Note: the PDK is modified. The flow below ran on IHP SG13G2 with a modified .lib file, in which the cells' delays, pin capacitances and power were randomly rescaled. The results are therefore not those of the original IHP SG13G2. The other PDK files (.lef, .gds, wire RC) are unchanged.

## config.mk

```make
export PLATFORM = ihp-sg13g2
export DESIGN_NAME = riscv_uart_loader
export DESIGN_NICKNAME = d
export VERILOG_FILES = /design/src/rtl/riscv_uart_loader.sv
export SDC_FILE = /design/constraint.sdc
export NUM_CORES = 1
export LEC_CHECK = 0
export CAP_MARGIN = 10
export CORE_MARGIN = 22
export CORE_UTILIZATION = 30
export DETAILED_ROUTE_END_ITERATION = 10
export DONT_BUFFER_PORTS = 1
export GPL_TIMING_DRIVEN = 0
export HOLD_SLACK_MARGIN = 0.02
export LIB_FILES = /design/modified/sg13g2_stdcell_typ_1p20V_25C.lib
export PLACE_DENSITY = 0.45
export SYNTH_ARGS = -nofsm -noshare
export SYNTH_HDL_FRONTEND = slang
export SYNTH_SLANG_ARGS = --single-unit
```

## constraint.sdc

```tcl
create_clock -name clk -period 2.4 [get_ports clk]
set_input_delay 0.12 -clock clk [delete_from_list [all_inputs] [get_ports clk]]
set_output_delay 0.12 -clock clk [all_outputs]
set_load 0.005 [all_outputs]
```

## src/rtl/riscv_uart_loader.sv

```systemverilog
// UART boot loader: receives 0xA5-framed little-endian word streams and drives the upg_* programming port.
// Optional trailing XOR checksum per frame is enabled by defining RISCV_UART_LOADER_CHECKSUM_EN.
module riscv_uart_loader #(
    parameter int CLK_FREQ = 10000000,
    parameter int BAUD     = 115200
) (
    input  logic        clk,
    input  logic        rst,
    input  logic        rx_i,
    output logic        upg_clk_o,
    output logic        upg_rst_o,
    output logic        upg_wen_o,
    output logic [14:0] upg_adr_o,
    output logic [31:0] upg_dat_o,
    output logic        upg_done_o,
    output logic        err_o
);

    localparam int DIV  = CLK_FREQ / BAUD;
    localparam int HALF = DIV / 2;
    localparam int CW   = $clog2(DIV + 1);

    typedef enum logic [1:0] {RX_IDLE, RX_START, RX_DATA, RX_STOP} rx_state_t;

`ifdef RISCV_UART_LOADER_CHECKSUM_EN
    typedef enum logic [2:0] {S_IDLE, S_TGT, S_LEN0, S_LEN1, S_DATA, S_CHK, S_DONE, S_ERR} st_t;
    localparam st_t FRAME_END = S_CHK;
`else
    typedef enum logic [2:0] {S_IDLE, S_TGT, S_LEN0, S_LEN1, S_DATA, S_DONE, S_ERR} st_t;
    localparam st_t FRAME_END = S_IDLE;
`endif

    // ---------------- RX front end ----------------
    logic            rx_meta_q, rx_sync_q, rx_prev_q;
    rx_state_t       rx_state_q, rx_state_d;
    logic [CW-1:0]   cnt_q, cnt_d;
    logic [2:0]      bit_q, bit_d;
    logic [7:0]      shift_q, shift_d;
    logic            byte_valid_q, byte_valid_d;
    logic            frame_err_q, frame_err_d;

    always_comb begin
        rx_state_d   = rx_state_q;
        cnt_d        = cnt_q;
        bit_d        = bit_q;
        shift_d      = shift_q;
        byte_valid_d = 1'b0;
        frame_err_d  = 1'b0;
        case (rx_state_q)
            RX_IDLE: begin
                if (rx_prev_q && !rx_sync_q) begin
                    rx_state_d = RX_START;
                    cnt_d      = '0;
                end
            end
            RX_START: begin
                // Short low glitches are rejected by re-checking the start bit mid-bit.
                if (cnt_q == CW'(HALF - 1)) begin
                    cnt_d      = '0;
                    bit_d      = '0;
                    rx_state_d = rx_sync_q ? RX_IDLE : RX_DATA;
                end else begin
                    cnt_d = cnt_q + 1'b1;
                end
            end
            RX_DATA: begin
                if (cnt_q == CW'(DIV - 1)) begin
                    cnt_d   = '0;
                    shift_d = {rx_sync_q, shift_q[7:1]};
                    if (bit_q == 3'd7) begin
                        rx_state_d = RX_STOP;
                    end else begin
                        bit_d = bit_q + 1'b1;
                    end
                end else begin
                    cnt_d = cnt_q + 1'b1;
                end
            end
            RX_STOP: begin
                if (cnt_q == CW'(DIV - 1)) begin
                    cnt_d        = '0;
                    byte_valid_d = rx_sync_q;
                    frame_err_d  = !rx_sync_q;
                    rx_state_d   = RX_IDLE;
                end else begin
                    cnt_d = cnt_q + 1'b1;
                end
            end
            default: rx_state_d = RX_IDLE;
        endcase
    end

    always_ff @(posedge clk or negedge rst) begin
        if (!rst) begin
            rx_meta_q    <= 1'b1;
            rx_sync_q    <= 1'b1;
            rx_prev_q    <= 1'b1;
            rx_state_q   <= RX_IDLE;
            cnt_q        <= '0;
            bit_q        <= '0;
            shift_q      <= '0;
            byte_valid_q <= 1'b0;
            frame_err_q  <= 1'b0;
        end else begin
            rx_meta_q    <= rx_i;
            rx_sync_q    <= rx_meta_q;
            rx_prev_q    <= rx_sync_q;
            rx_state_q   <= rx_state_d;
            cnt_q        <= cnt_d;
            bit_q        <= bit_d;
            shift_q      <= shift_d;
            byte_valid_q <= byte_valid_d;
            frame_err_q  <= frame_err_d;
        end
    end

    // ---------------- Frame FSM ----------------
    st_t         st_q, st_d;
    logic        tgt_q, tgt_d;
    logic [15:0] len_q, len_d;
    logic [13:0] addr_q, addr_d;
    logic [1:0]  idx_q, idx_d;
    logic [23:0] word_q, word_d;
    logic        wen_q, wen_d;
    logic [14:0] adr_q, adr_d;
    logic [31:0] dat_q, dat_d;
    logic        prg_rst_q, prg_rst_d;
    logic [15:0] len_rx;
    logic [7:0]  rx_byte;
`ifdef RISCV_UART_LOADER_CHECKSUM_EN
    logic [7:0]  xor_q, xor_d;
`endif

    assign rx_byte = shift_q;
    assign len_rx  = {rx_byte, len_q[7:0]};

    always_comb begin
        st_d      = st_q;
        tgt_d     = tgt_q;
        len_d     = len_q;
        addr_d    = addr_q;
        idx_d     = idx_q;
        word_d    = word_q;
        wen_d     = 1'b0;
        adr_d     = adr_q;
        dat_d     = dat_q;
        prg_rst_d = prg_rst_q;
`ifdef RISCV_UART_LOADER_CHECKSUM_EN
        xor_d     = xor_q;
`endif
        // DONE and ERR are terminal; a framing error elsewhere aborts programming.
        if (frame_err_q && st_q != S_DONE && st_q != S_ERR) begin
            st_d = S_ERR;
        end else if (byte_valid_q) begin
            case (st_q)
                S_IDLE: begin
                    if (rx_byte == 8'hA5) begin
                        st_d      = S_TGT;
                        prg_rst_d = 1'b0;
                    end
                end
                S_TGT: begin
                    if (rx_byte == 8'h00 || rx_byte == 8'h01) begin
                        tgt_d = rx_byte[0];
                        st_d  = S_LEN0;
`ifdef RISCV_UART_LOADER_CHECKSUM_EN
                        xor_d = 8'h00;
`endif
                    end else if (rx_byte == 8'hFF) begin
                        st_d = S_DONE;
                    end else begin
                        st_d = S_ERR;
                    end
                end
                S_LEN0: begin
                    len_d[7:0] = rx_byte;
                    st_d       = S_LEN1;
                end
                S_LEN1: begin
                    if (len_rx > 16'd16384) begin
                        st_d = S_ERR;
                    end else if (len_rx == 16'd0) begin
                        st_d = FRAME_END;
                    end else begin
                        len_d  = len_rx;
                        addr_d = '0;
                        idx_d  = '0;
                        st_d   = S_DATA;
                    end
                end
                S_DATA: begin
`ifdef RISCV_UART_LOADER_CHECKSUM_EN
                    xor_d = xor_q ^ rx_byte;
`endif
                    case (idx_q)
                        2'd0: word_d[7:0]   = rx_byte;
                        2'd1: word_d[15:8]  = rx_byte;
                        2'd2: word_d[23:16] = rx_byte;
                        default: begin
                            wen_d  = 1'b1;
                            dat_d  = {rx_byte, word_q};
                            adr_d  = {tgt_q, addr_q};
                            addr_d = addr_q + 1'b1;
                            len_d  = len_q - 1'b1;
                            if (len_q == 16'd1) begin
                                st_d = FRAME_END;
                            end
                        end
                    endcase
                    idx_d = idx_q + 1'b1;
                end
`ifdef RISCV_UART_LOADER_CHECKSUM_EN
                S_CHK: st_d = (rx_byte == xor_q) ? S_IDLE : S_ERR;
`endif
                default: st_d = st_q;
            endcase
        end
    end

    always_ff @(posedge clk or negedge rst) begin
        if (!rst) begin
            st_q      <= S_IDLE;
            tgt_q     <= 1'b0;
            len_q     <= '0;
            addr_q    <= '0;
            idx_q     <= '0;
            word_q    <= '0;
            wen_q     <= 1'b0;
            adr_q     <= '0;
            dat_q     <= '0;
            prg_rst_q <= 1'b1;
`ifdef RISCV_UART_LOADER_CHECKSUM_EN
            xor_q     <= '0;
`endif
        end else begin
            st_q      <= st_d;
            tgt_q     <= tgt_d;
            len_q     <= len_d;
            addr_q    <= addr_d;
            idx_q     <= idx_d;
            word_q    <= word_d;
            wen_q     <= wen_d;
            adr_q     <= adr_d;
            dat_q     <= dat_d;
            prg_rst_q <= prg_rst_d;
`ifdef RISCV_UART_LOADER_CHECKSUM_EN
            xor_q     <= xor_d;
`endif
        end
    end

    assign upg_clk_o  = clk;
    assign upg_rst_o  = prg_rst_q;
    assign upg_wen_o  = wen_q;
    assign upg_adr_o  = adr_q;
    assign upg_dat_o  = dat_q;
    assign upg_done_o = (st_q == S_DONE);
    assign err_o      = (st_q == S_ERR);

endmodule

```

## ihp-sg13g2_excerpts/config.mk

```make
# Some lines of ihp-sg13g2/config.mk
# A value set with ?= is a default, which the design's own settings replace.
export DONT_USE_CELLS += \
sg13g2_lgcp_1 \
sg13g2_sighold \
sg13g2_slgcp_1 \
sg13g2_dfrbp_2
export CORE_MARGIN ?= 17.5
export PLACE_DENSITY ?= 0.65
export MIN_ROUTING_LAYER    ?= Metal2
export MAX_ROUTING_LAYER    ?= Metal5
```

## ihp-sg13g2_excerpts/tech.lef

```lef
# Some lines of ihp-sg13g2/lef/sg13g2_tech.lef
LAYER Metal2
  TYPE ROUTING ;
  DIRECTION VERTICAL ;
  PITCH 0.48 ;
  WIDTH 0.20 ;
END Metal2
LAYER Metal3
  TYPE ROUTING ;
  DIRECTION HORIZONTAL ;
  PITCH 0.42 ;
  WIDTH 0.20 ;
END Metal3
LAYER Metal4
  TYPE ROUTING ;
  DIRECTION VERTICAL ;
  PITCH 0.48 ;
  WIDTH 0.20 ;
END Metal4
LAYER Metal5
  TYPE ROUTING ;
  DIRECTION HORIZONTAL ;
  PITCH 0.42 ;
  WIDTH 0.20 ;
END Metal5
# Some lines of ihp-sg13g2/lef/sg13g2_stdcell.lef
SITE CoreSite
  CLASS CORE ;
  SIZE 0.48 BY 3.78 ;
END CoreSite
```

## ihp-sg13g2_excerpts/setRC.tcl

```tcl
# Some lines of ihp-sg13g2/setRC.tcl
# Resistance in kohm and capacitance in pF, per um of wire. Final timing uses extracted values instead.
set_layer_rc -layer Metal2 -resistance 2.53519E-03 -capacitance 1.69121E-04
set_layer_rc -layer Metal3 -resistance 1.54329E-03 -capacitance 1.82832E-04
set_layer_rc -layer Metal4 -resistance 6.31424E-04 -capacitance 1.66454E-04
set_layer_rc -layer Metal5 -resistance 6.84051E-04 -capacitance 8.57431E-05
set_wire_rc -signal -resistance 2.07259E-03 -capacitance 1.73072E-04
set_wire_rc -clock -resistance 2.48603E-03 -capacitance 1.44812E-04
```

## ihp-sg13g2_excerpts/modified/cells.lib

```liberty
/* modified .lib (not the original values) */
/* Excerpt of the modified library that the flow read. Cells: for some kinds of gate, the type with
   the most instances after synthesis of the first run. The tables are samples, cut to their first
   index points. Everything else is left out. */
/* /design/modified/sg13g2_stdcell_typ_1p20V_25C.lib (modified) */
library (sg13g2_stdcell_typ_1p20V_25C) {
  delay_model : table_lookup;
  capacitive_load_unit (1,pf);
  leakage_power_unit : "1pW";
  time_unit : "1ns";
  voltage_unit : "1V";
  nom_voltage : 1.2;
  power_lut_template (POWER_7x7ds1) {
    variable_1 : input_transition_time;
    variable_2 : total_output_net_capacitance;
  }
  lu_table_template (TIMING_DELAY_7x7ds1) {
    variable_1 : input_net_transition;
    variable_2 : total_output_net_capacitance;
  }
  power_lut_template (passive_POWER_7x1ds1) {
    variable_1 : input_transition_time;
  }
  cell (sg13g2_a21oi_1) {
    area : 9.072;
    cell_leakage_power : 87.0025;
    pin (Y) {
      direction : "output";
      function : "!((A1*A2)+B1)";
      timing () {
        related_pin : "A1";
        timing_sense : negative_unate;
        timing_type : combinational;
        cell_rise (TIMING_DELAY_7x7ds1) {
          index_1 ("0.0186, 0.0966, 0.174");
          index_2 ("0.001, 0.0234");
          values ( \
            "0.0727108, 0.27699", \
            "0.112604, 0.327301", \
            "0.134442, 0.369601" \
          );
        }
      }
    }
    pin (A1) {
      direction : "input";
      capacitance : 0.00355643;
      rise_capacitance : 0.00352339;
      fall_capacitance : 0.00358947;
    }
    pin (A2) {
      direction : "input";
      capacitance : 0.0035984;
      rise_capacitance : 0.00365307;
      fall_capacitance : 0.00354373;
    }
    pin (B1) {
      direction : "input";
      capacitance : 0.00339638;
      rise_capacitance : 0.00347958;
      fall_capacitance : 0.00331319;
    }
  }
  cell (sg13g2_and2_1) {
    area : 9.072;
    cell_leakage_power : 67.4289;
    pin (X) {
      direction : "output";
      function : "(A*B)";
      timing () {
        related_pin : "A";
        timing_sense : positive_unate;
        timing_type : combinational;
        cell_rise (TIMING_DELAY_7x7ds1) {
          index_1 ("0.0186, 0.0966, 0.174");
          index_2 ("0.001, 0.0234");
          values ( \
            "0.0682864, 0.139134", \
            "0.101442, 0.173292", \
            "0.123199, 0.195901" \
          );
        }
      }
    }
    pin (A) {
      direction : "input";
      capacitance : 0.00340703;
      rise_capacitance : 0.00340946;
      fall_capacitance : 0.00340459;
    }
    pin (B) {
      direction : "input";
      capacitance : 0.0033984;
      rise_capacitance : 0.00346993;
      fall_capacitance : 0.00332687;
    }
  }
  cell (sg13g2_buf_1) {
    area : 7.2576;
    cell_leakage_power : 57.3648;
    pin (X) {
      direction : "output";
      function : "A";
      timing () {
        related_pin : "A";
        timing_sense : positive_unate;
        timing_type : combinational;
        cell_rise (TIMING_DELAY_7x7ds1) {
          index_1 ("0.0186, 0.0966, 0.174");
          index_2 ("0.001, 0.0234");
          values ( \
            "0.0437368, 0.101477", \
            "0.0730174, 0.131321", \
            "0.0913334, 0.150286" \
          );
        }
      }
    }
    pin (A) {
      direction : "input";
      capacitance : 0.00228602;
      rise_capacitance : 0.00231566;
      fall_capacitance : 0.00225639;
    }
  }
  cell (sg13g2_dfrbpq_1) {
    area : 48.9888;
    cell_leakage_power : 209.312;
    pin (Q) {
      direction : "output";
      function : "IQ";
      timing () {
        related_pin : "CLK";
        timing_sense : non_unate;
        timing_type : rising_edge;
        cell_rise (TIMING_DELAY_7x7ds1) {
          index_1 ("0.0186, 0.0966, 0.174");
          index_2 ("0.001, 0.0234, 0.039");
          values ( \
            "0.189138, 0.268083, 0.320495", \
            "0.234598, 0.314239, 0.366792", \
            "0.265658, 0.345152, 0.397692" \
          );
        }
      }
    }
    pin (CLK) {
      direction : "input";
      capacitance : 0.0026312;
      rise_capacitance : 0.00282088;
      fall_capacitance : 0.00240989;
      internal_power () {
        rise_power (passive_POWER_7x1ds1) {
          index_1 ("0.0186, 0.0966");
          values ( \
            "0.00740136, 0.00714254" \
          );
        }
      }
    }
    pin (D) {
      direction : "input";
      capacitance : 0.00134864;
      rise_capacitance : 0.00133905;
      fall_capacitance : 0.00135823;
    }
    pin (RESET_B) {
      direction : "input";
      capacitance : 0.00483233;
      rise_capacitance : 0.00484176;
      fall_capacitance : 0.00482446;
    }
    ff (IQ,IQN) {
      clear : "RESET_B'";
      clocked_on : "CLK";
      next_state : "D";
    }
  }
  cell (sg13g2_inv_1) {
    area : 5.4432;
    cell_leakage_power : 24.5712;
    pin (Y) {
      direction : "output";
      function : "!(A)";
      timing () {
        related_pin : "A";
        timing_sense : negative_unate;
        timing_type : combinational;
        cell_rise (TIMING_DELAY_7x7ds1) {
          index_1 ("0.0186, 0.0966");
          index_2 ("0.001, 0.0234, 0.039");
          values ( \
            "0.0318753, 0.13159, 0.198612", \
            "0.0617418, 0.197437, 0.26713" \
          );
        }
      }
    }
    pin (A) {
      direction : "input";
      capacitance : 0.00412913;
      rise_capacitance : 0.00420365;
      fall_capacitance : 0.00405462;
    }
  }
  cell (sg13g2_mux2_1) {
    area : 18.144;
    cell_leakage_power : 147.803;
    pin (X) {
      direction : "output";
      function : "(!S*A0)+(S*A1)";
      timing () {
        related_pin : "A0";
        timing_sense : positive_unate;
        timing_type : combinational;
        cell_rise (TIMING_DELAY_7x7ds1) {
          index_1 ("0.0186, 0.0966, 0.174");
          index_2 ("0.001, 0.0234");
          values ( \
            "0.0762072, 0.144328", \
            "0.110464, 0.178905", \
            "0.133775, 0.203078" \
          );
        }
      }
      internal_power () {
        related_pin : "S";
        rise_power (POWER_7x7ds1) {
          index_1 ("0.0186, 0.0966, 0.174");
          index_2 ("0.001, 0.0234");
          values ( \
            "0.008986, 0.0093628", \
            "0.00889558, 0.00925326", \
            "0.00886469, 0.00915228" \
          );
        }
      }
    }
    pin (A0) {
      direction : "input";
      capacitance : 0.0035591;
      rise_capacitance : 0.00361345;
      fall_capacitance : 0.00350474;
    }
    pin (A1) {
      direction : "input";
      capacitance : 0.0036923;
      rise_capacitance : 0.00374643;
      fall_capacitance : 0.00363817;
    }
    pin (S) {
      direction : "input";
      capacitance : 0.0064644;
      rise_capacitance : 0.00652364;
      fall_capacitance : 0.00640516;
    }
  }
  cell (sg13g2_nand2_1) {
    area : 7.2576;
    cell_leakage_power : 47.1224;
    pin (Y) {
      direction : "output";
      function : "!(A*B)";
      timing () {
        related_pin : "A";
        timing_sense : negative_unate;
        timing_type : combinational;
        cell_rise (TIMING_DELAY_7x7ds1) {
          index_1 ("0.0186, 0.0966, 0.174");
          index_2 ("0.001, 0.0234");
          values ( \
            "0.0197647, 0.0755685", \
            "0.0380239, 0.112676", \
            "0.047136, 0.142078" \
          );
        }
      }
    }
    pin (A) {
      direction : "input";
      capacitance : 0.00271277;
      rise_capacitance : 0.00275198;
      fall_capacitance : 0.00267357;
    }
    pin (B) {
      direction : "input";
      capacitance : 0.00279943;
      rise_capacitance : 0.00291027;
      fall_capacitance : 0.00268859;
    }
  }
  cell (sg13g2_nor2_1) {
    area : 7.2576;
    cell_leakage_power : 53.071;
    pin (Y) {
      direction : "output";
      function : "!(A+B)";
      timing () {
        related_pin : "A";
        timing_sense : negative_unate;
        timing_type : combinational;
        cell_rise (TIMING_DELAY_7x7ds1) {
          index_1 ("0.0186, 0.0966, 0.174");
          index_2 ("0.001, 0.0234, 0.039");
          values ( \
            "0.0482401, 0.198855, 0.3021", \
            "0.0754522, 0.234646, 0.338239", \
            "0.0902382, 0.265875, 0.37079" \
          );
        }
      }
    }
    pin (A) {
      direction : "input";
      capacitance : 0.00407451;
      rise_capacitance : 0.00403632;
      fall_capacitance : 0.0041127;
    }
    pin (B) {
      direction : "input";
      capacitance : 0.00391154;
      rise_capacitance : 0.00401031;
      fall_capacitance : 0.00381276;
    }
  }
  cell (sg13g2_o21ai_1) {
    area : 9.072;
    cell_leakage_power : 74.7176;
    pin (Y) {
      direction : "output";
      function : "!((A1+A2)*B1)";
      timing () {
        related_pin : "A1";
        timing_sense : negative_unate;
        timing_type : combinational;
        cell_rise (TIMING_DELAY_7x7ds1) {
          index_1 ("0.0186, 0.0966");
          index_2 ("0.001, 0.0234, 0.039");
          values ( \
            "0.0942465, 0.315314, 0.466687", \
            "0.134441, 0.361005, 0.512778" \
          );
        }
      }
      internal_power () {
        related_pin : "B1";
        rise_power (POWER_7x7ds1) {
          index_1 ("0.0186, 0.0966, 0.174");
          index_2 ("0.001, 0.0234");
          values ( \
            "0.000932116, 0.00121478", \
            "0.000847703, 0.00108487", \
            "0.000929313, 0.00100525" \
          );
        }
      }
    }
    pin (A1) {
      direction : "input";
      capacitance : 0.00485503;
      rise_capacitance : 0.00498842;
      fall_capacitance : 0.00472164;
    }
    pin (A2) {
      direction : "input";
      capacitance : 0.00481046;
      rise_capacitance : 0.00507966;
      fall_capacitance : 0.00454127;
    }
    pin (B1) {
      direction : "input";
      capacitance : 0.00462187;
      rise_capacitance : 0.00475145;
      fall_capacitance : 0.00449228;
    }
  }
  cell (sg13g2_or2_1) {
    area : 9.072;
    cell_leakage_power : 45.958;
    pin (X) {
      direction : "output";
      function : "(A+B)";
      timing () {
        related_pin : "A";
        timing_sense : positive_unate;
        timing_type : combinational;
        cell_rise (TIMING_DELAY_7x7ds1) {
          index_1 ("0.0186, 0.0966, 0.174");
          index_2 ("0.001, 0.0234, 0.039");
          values ( \
            "0.0580577, 0.126011, 0.170747", \
            "0.0963363, 0.164829, 0.209619", \
            "0.121022, 0.19041, 0.235158" \
          );
        }
      }
    }
    pin (A) {
      direction : "input";
      capacitance : 0.00291312;
      rise_capacitance : 0.00290197;
      fall_capacitance : 0.00292426;
    }
    pin (B) {
      direction : "input";
      capacitance : 0.0027106;
      rise_capacitance : 0.00277177;
      fall_capacitance : 0.00264942;
    }
  }
  cell (sg13g2_xor2_1) {
    area : 14.5152;
    cell_leakage_power : 116.435;
    pin (X) {
      direction : "output";
      function : "(A^B)";
      timing () {
        related_pin : "A";
        timing_sense : non_unate;
        timing_type : combinational;
        cell_rise (TIMING_DELAY_7x7ds1) {
          index_1 ("0.0186, 0.0966, 0.174");
          index_2 ("0.001, 0.0234, 0.039");
          values ( \
            "0.0734077, 0.238334, 0.351291", \
            "0.109175, 0.279709, 0.393034", \
            "0.131062, 0.314538, 0.428811" \
          );
        }
      }
    }
    pin (A) {
      direction : "input";
      capacitance : 0.0053431;
      rise_capacitance : 0.00540669;
      fall_capacitance : 0.0052795;
    }
    pin (B) {
      direction : "input";
      capacitance : 0.00477612;
      rise_capacitance : 0.0048516;
      fall_capacitance : 0.00470064;
    }
  }
}
```

The following results are with the modified .lib, not the original.
Use of the excerpt's cells after synthesis of the first run
instances and area
  cell type                      count  area of all instances (um2)
  dfrbpq_1                       134    6564.5
  mux2_1                         79     1433.4
  o21ai_1                        59     535.2
  nor2_1                         48     348.4
  buf_1                          41     297.6
  nand2_1                        34     246.8
  a21oi_1                        27     244.9
  inv_1                          27     147.0
  and2_1                         14     127.0
  or2_1                          5      45.4
  xor2_1                         4      58.1
  types not in the excerpt (19)  119    1289.5
  all cells                      591    11337.7

The following results are with the modified .lib, not the original.
==> impl_metrics.env, run 1 <==
export IMPL_violations="negative hold slack, max-fanout violations"
export IMPL_dp_cells=620
export IMPL_intPower_mw=3.64
export IMPL_cp_max_fo=8
export IMPL_dieArea_sq_um=56800
export IMPL_worst_pin_slew_ns=0.466
export IMPL_crit_path_start="st_q[2]"
export IMPL_gr_usage_all_layers=0.0545
export IMPL_wl_metal2_um=12100
export IMPL_crit_type="reg2reg"
export IMPL_die_h_um=238
export IMPL_grt_pass1_wl_um=35000
export IMPL_drive_above_1_share=0.112
export IMPL_antenna_cells=0
export IMPL_syn_num_nets=594
export IMPL_core_area_sq_um=37400
export IMPL_gp_congestion=0.491
export IMPL_endpoint_kind="flop"
export IMPL_wire_per_inst_um=33.0
export IMPL_required_ns=2.62
export IMPL_drv_fanout=1
export IMPL_wl_um=22700
export IMPL_ys_seq_area_frac=0.579
export IMPL_grt_max_degree=125
export IMPL_period_needed_ns=2.14
export IMPL_ys_types=30
export IMPL_whs_ns=-0.0899
export IMPL_hold_viol_final=86
export IMPL_p_leak_nw=1130
export IMPL_die_w_um=238
export IMPL_rsz0062_at_grt="no"
export IMPL_rows=51
export IMPL_timing_rr_start="st_q[2]"
export IMPL_final_common_cell="dfrbpq_1"
export IMPL_vias_per_cell=6.64
export IMPL_worst_clock_skew_ns=0.00879
export IMPL_hpwlAfterDp_um=15600
export IMPL_synthToLayoutAreaGrowth_pct=17.2
export IMPL_port_buffer_count=0
export IMPL_final_cell_mix="dfrbpq_1 (134), mux2_1 (79), buf_1 (72)"
export IMPL_synth_cells=591
export IMPL_arrival_ns=2.37
export IMPL_antenna_found_initial=0
export IMPL_worstPathCellList="buf_2 -> buf_1 -> nor2b_1 -> nand2_1 -> buf_1 -> nor3_2 -> buf_1 -> buf_2 -> buf_2 -> buf_1 -> mux2_1"
export IMPL_routed_wl_metal4_um=314
export IMPL_multi_input_area_sq_um=4210
export IMPL_cts_reportedPaths_clkPinSlew_ns=0.02
export IMPL_fmax_mhz=467
export IMPL_power_frac_comb=0.023
export IMPL_drv_cap=0
export IMPL_max_stage_delay_ns=0.24
export IMPL_start_util=0.303
export IMPL_grt_pass1_vias=4743
export IMPL_route_metal3_wl_um=10300
export IMPL_hold_class="in2async"
export IMPL_netlist_area_sq_um=11300
export IMPL_critPathMostFrequentCell="buf_1"
export IMPL_worstSkewPairLatency_ns=0.37
export IMPL_p_seq_frac=0.459
export IMPL_ys_ff_latch=134
export IMPL_cts_tree="done"
export IMPL_ios=55
export IMPL_drc_errors=0
export IMPL_drt_iter0_drc=268
export IMPL_power_density_nw_per_um2=344
export IMPL_final_cells=687
export IMPL_p_clk_frac=0.518
export IMPL_nWellTaps=0
export IMPL_dr_total_vias=4561
export IMPL_outcome="complete, but fails checks"
export IMPL_timing_final_max_slew_violations=0
export IMPL_switching_share=0.204
export IMPL_drtAntennaViolNets=0
export IMPL_crit_path_top_delay_cell="buf_1"
export IMPL_grt_overflow=0
export IMPL_fin_nets=686
export IMPL_relSlewSlack=0.814
export IMPL_finalSetupTns_ns=0
export IMPL_report_final_setup_viol=0
export IMPL_ir_drop_mv=2.53
export IMPL_avgSynthCellArea_sq_um=19.2
export IMPL_p_switching_mw=0.930
export IMPL_synth_warnings=1
export IMPL_start_kind="flop"
export IMPL_dr_pass1_iters=4
export IMPL_nFillCells=2304
export IMPL_finalCritPeriodShare=0.893
export IMPL_seq_area_sq_um=6560
[cells in the mapped netlist (all sizes together)]
cell type / instances / area (sq um)
nand4: 13 / 142
buf: 52 / 428
xnor2: 1 / 14.5
and4: 3 / 43.5
nand2b: 6 / 54.4
a221oi: 3 / 43.5
and3: 2 / 25.4
nor3: 13 / 118
nor2: 50 / 370
or2: 5 / 45.4
dfrbpq: 134 / 6560
or4: 2 / 29.0
and2: 14 / 127
a21oi: 27 / 245
a21o: 7 / 88.9
o21ai: 59 / 535
nor2b: 8 / 72.6
mux2: 79 / 1430
nor4: 11 / 142
nand3b: 1 / 12.7
a22oi: 14 / 152
inv: 27 / 147
nand2: 34 / 247
nand3: 22 / 200
xor2: 4 / 58.1
[cell type report]
type / instances / area share
clock buffer: 58 / 0.123
timing repair buffer: 38 / 0.0239
sequential: 134 / 0.494
multi-input combinational: 378 / 0.316
buffer: 52 / 0.0322
inverter: 27 / 0.0111
[worst paths after layout]
path	slack, ns	to	cells past startpoint
worst min register to register	0.23	rx_sync_q	0
min in group clk	0.15	rx_meta_q	2
worst max-delay path	0.26	upg_dat_o[24]	11
worst min-delay path	-0.09	rx_state_q[0]	0
worst max register to register	0.26	upg_dat_o[24]	11
max in group asynchronous	2.01	rx_prev_q	1
[metal layers]
layer / vias to the layer above / GRT usage / share of wire
Metal1: 2352 / - / -
Metal5: - / 0 / 0.00071
Metal3: 82 / 0.0884 / 0.45
Metal4: 2 / 0.000229 / 0.014
Metal2: 2125 / 0.134 / 0.53
[cells by family (layout without fill, tap and decap cells)]
family / Yosys count / count (layout) / share of synthesized area
and+or+nand+nor: 184 / 184 / 0.144
DFF: 134 / 134 / 0.579
AOI/OAI and AO/OA: 110 / 110 / 0.0939
muxes: 79 / 79 / 0.126
buffers and inverters: 79 / 175 / 0.0507
xor gates and xnor gates: 5 / 5 / 0.00640
[critical path, delay by kind of cell (launching register included)]
family,cells,cell delay (ns)
buffers and inverters,7,1.08
multiplexers,1,0.22
AND/OR/NAND/NOR,3,0.50
flip-flops,1,0.20
[through the flow]
stage          power, mW  instance area, sq um  hold slack [ns]   util  worst slack [ns]
2_1_floorplan       2.20                 11300            0.167      -             0.727
3_3_place_gp        2.21                 11300            0.167  0.303             0.254
3_5_place_dp        2.22                 11500            0.167  0.309           0.00856
4_1_cts             4.60                 13300           0.0519  0.354             0.125
5_1_grt             4.74                 13300           0.0547  0.356            0.0419
6_report            4.57                 13300          -0.0899  0.356             0.258
[flip-flops by register name, summed over array words and instances (netlist names), 2 cells and up]
register and count:
upg_dat_o 32, word_q 24, len_q 16, upg_adr_o 15
addr_q 14, rx_byte 8, cnt_q 7, bit_q 3
st_q 3, idx_q 2, rx_state_q 2
[power by group through the flow]
stage	Combinational [mW]	Clock, mW	Sequential [mW]
after floorplan	0.0848	0.00648	2.11
after CTS	0.106	2.40	2.10
after detailed placement	0.0995	0.00648	2.11
after global placement	0.0982	0.00648	2.11
after global routing	0.120	2.52	2.10
final	0.106	2.37	2.10
[timing repair]
action,4_1_cts,5_1_grt
resized for setup,1,1
pin swaps,0,2
setup buffers,0,5
setup endpoints to repair,4,22
hold buffers,4,0
hold endpoints to repair,6,0
Power figures use the tool's default switching activity.
==> inputs of run 2 (changes only) <==
--- a/config.mk
+++ b/config.mk
@@ -5,15 +5,15 @@
 export SDC_FILE = /design/constraint.sdc
 export NUM_CORES = 1
 export LEC_CHECK = 0
+export BUFFER_PORTS_ARGS = -buffer_cell sg13g2_buf_4
 export CAP_MARGIN = 10
 export CORE_MARGIN = 22
 export CORE_UTILIZATION = 30
 export DETAILED_ROUTE_END_ITERATION = 10
-export DONT_BUFFER_PORTS = 1
 export GPL_TIMING_DRIVEN = 0
 export HOLD_SLACK_MARGIN = 0.02
 export LIB_FILES = /design/modified/sg13g2_stdcell_typ_1p20V_25C.lib
-export PLACE_DENSITY = 0.45
+export PLACE_DENSITY = 0.47
 export SYNTH_ARGS = -nofsm -noshare
 export SYNTH_HDL_FRONTEND = slang
 export SYNTH_SLANG_ARGS = --single-unit
The following results are with the modified .lib, not the original.
==> run 2 against run 1 <==
Against the previous run:
- via count is 4.8% higher
- register-to-register slack got worse by 0.05 ns
- cell area up 6.7%
- global-route usage about the same
- die area unchanged
- sequential share of layout area down 3.1 points
- sequential cell count did not move
- the run ends with max-fanout violations unresolved
==> impl_metrics.env, run 2 (synthesized netlist as in run 1, its figures left out) <==
export IMPL_outcome="complete, but fails checks"
export IMPL_violations="max-fanout violations"
export IMPL_path_buf_inv=7
export IMPL_hold_class="in2async"
export IMPL_routed_wl_metal4_um=266
export IMPL_drt_iter0_drc=289
export IMPL_wl_metal2_um=12300
export IMPL_drtAntennaViolNets=0
export IMPL_cts_tree="done"
export IMPL_report_final_setup_viol=0
export IMPL_cts_reportedPaths_clkPinSlew_ns=0.02
export IMPL_cp_max_fo=8
export IMPL_start_kind="flop"
export IMPL_crit_type="reg2reg"
export IMPL_wire_per_inst_um=30.1
export IMPL_start_util=0.303
export IMPL_final_cell_mix="dfrbpq_1 (134), buf_1 (95), mux2_1 (79)"
export IMPL_gp_congestion=0.493
export IMPL_vias_per_cell=6.29
export IMPL_ios=55
export IMPL_grt_pass1_vias=4911
export IMPL_grt_pass1_wl_um=35300
export IMPL_ir_drop_mv=5.48
export IMPL_required_ns=2.62
export IMPL_period_needed_ns=2.20
export IMPL_worst_pin_slew_ns=0.498
export IMPL_grt_overflow=0
export IMPL_power_density_nw_per_um2=324
export IMPL_synthToLayoutAreaGrowth_pct=25.1
export IMPL_dieArea_sq_um=56800
export IMPL_route_metal3_wl_um=10400
export IMPL_die_h_um=238
export IMPL_antenna_found_initial=0
export IMPL_rsz0062_at_grt="no"
export IMPL_drv_fanout=1
export IMPL_core_area_sq_um=37400
export IMPL_largest_reg_flops=32
export IMPL_max_stage_delay_ns=0.24
export IMPL_rows=51
export IMPL_final_common_cell="dfrbpq_1"
export IMPL_crit_family="buffers and inverters"
export IMPL_fmax_mhz=455
export IMPL_drive_above_1_share=0.171
export IMPL_worstPathCellList="buf_2 -> buf_1 -> nor2b_1 -> nand2_1 -> buf_1 -> nor3_2 -> buf_1 -> buf_1 -> buf_2 -> buf_1 -> mux2_1"
export IMPL_gr_usage_all_layers=0.0541
export IMPL_critPathMostFrequentCell="buf_1"
export IMPL_fin_nets=759
export IMPL_endpoint_kind="flop"
export IMPL_finalSetupTns_ns=0
export IMPL_timing_final_max_slew_violations=0
export IMPL_port_buffer_count=54
export IMPL_drc_errors=0
export IMPL_wl_um=22900
export IMPL_crit_path_top_delay_cell="nor3_2"
export IMPL_grt_max_degree=17
export IMPL_relSlewSlack=0.801
export IMPL_hold_viol_final=0
export IMPL_hpwlAfterDp_um=16800
export IMPL_nWellTaps=0
export IMPL_worst_clock_skew_ns=0.00659
export IMPL_arrival_ns=2.42
export IMPL_p_leak_nw=1090
export IMPL_dr_total_vias=4782
export IMPL_die_w_um=238
export IMPL_fin_util=0.379
export IMPL_dr_pass1_iters=4
export IMPL_antenna_cells=0
export IMPL_drv_cap=0
export IMPL_finalCritPeriodShare=0.915
export IMPL_worstSkewPairLatency_ns=0.37
==> run 2: cell types whose count changed in the layout (fill, tap and decap cells not counted), sizes merged <==
cell | before | now
buf | 144 | 220
dlygate4sd3 | 4 | 1
==> run 2: timing repair <==
item	CTS	global route
hold buffers	1	0
hold endpoints to repair	1	0
resized for setup	0	1
setup buffers	0	4
setup endpoints to repair	0	49
==> run 2: final cells by class <==
class                           instances  area, sq um
Sequential cell                       134         6560
Fill cell                            2292        23200
Timing Repair Buffer                  110         1200
Multi-Input combinational cell        378         4210
Inverter                               27          147
Buffer                                 52          428
Clock buffer                           59         1640
==> run 2: through the flow <==
| stage | hold WS, ns | cells | setup WS (ns) | power, mW | area (sq um) |
|---|---|---|---|---|---|
| 6_report | 0.131 | 760 | 0.203 | 4.60 | 14200 |
| 5_1_grt | 0.129 | 760 | 0.0297 | 4.78 | 14200 |
| 4_1_cts | 0.126 | 756 | 0.0395 | 4.64 | 14100 |
| 3_5_place_dp | 0.224 | 697 | 0.0530 | 2.27 | 12500 |
| 3_3_place_gp | 0.224 | 645 | 0.275 | 2.26 | 12100 |
| 2_1_floorplan | 0.167 | 591 | 0.727 | 2.20 | 11300 |
==> run 2: final timing paths <==
check / slack (ns) / depth (start not counted) / end / startpoint
worst max-delay path: 0.20 / 11 / upg_dat_o[26] / st_q[2]
max in group asynchronous: 1.47 / 6 / len_q[13] / rst
worst max register to register: 0.20 / 11 / upg_dat_o[26] / st_q[2]
worst min-delay path: 0.13 / 2 / st_q[2] / rst
worst min register to register: 0.23 / 0 / rx_sync_q / rx_meta_q
min in group clk: 0.21 / 3 / rx_meta_q / rx_i
==> run 2: where the power goes <==
part           switching [mW]  internal, mW  total [mW]
sequential             0.0251          2.07        2.10
clock                   0.829          1.53        2.36
combinational          0.0931        0.0467       0.140
total                   0.947          3.65        4.60
==> run 2: per-layer routing <==
metal,global-route usage,vias up,part of all wire
Metal5,0,-,0
Metal4,0,0,0.012
Metal3,0.0859,67,0.45
Metal2,0.136,2211,0.54
Metal1,-,2504,-
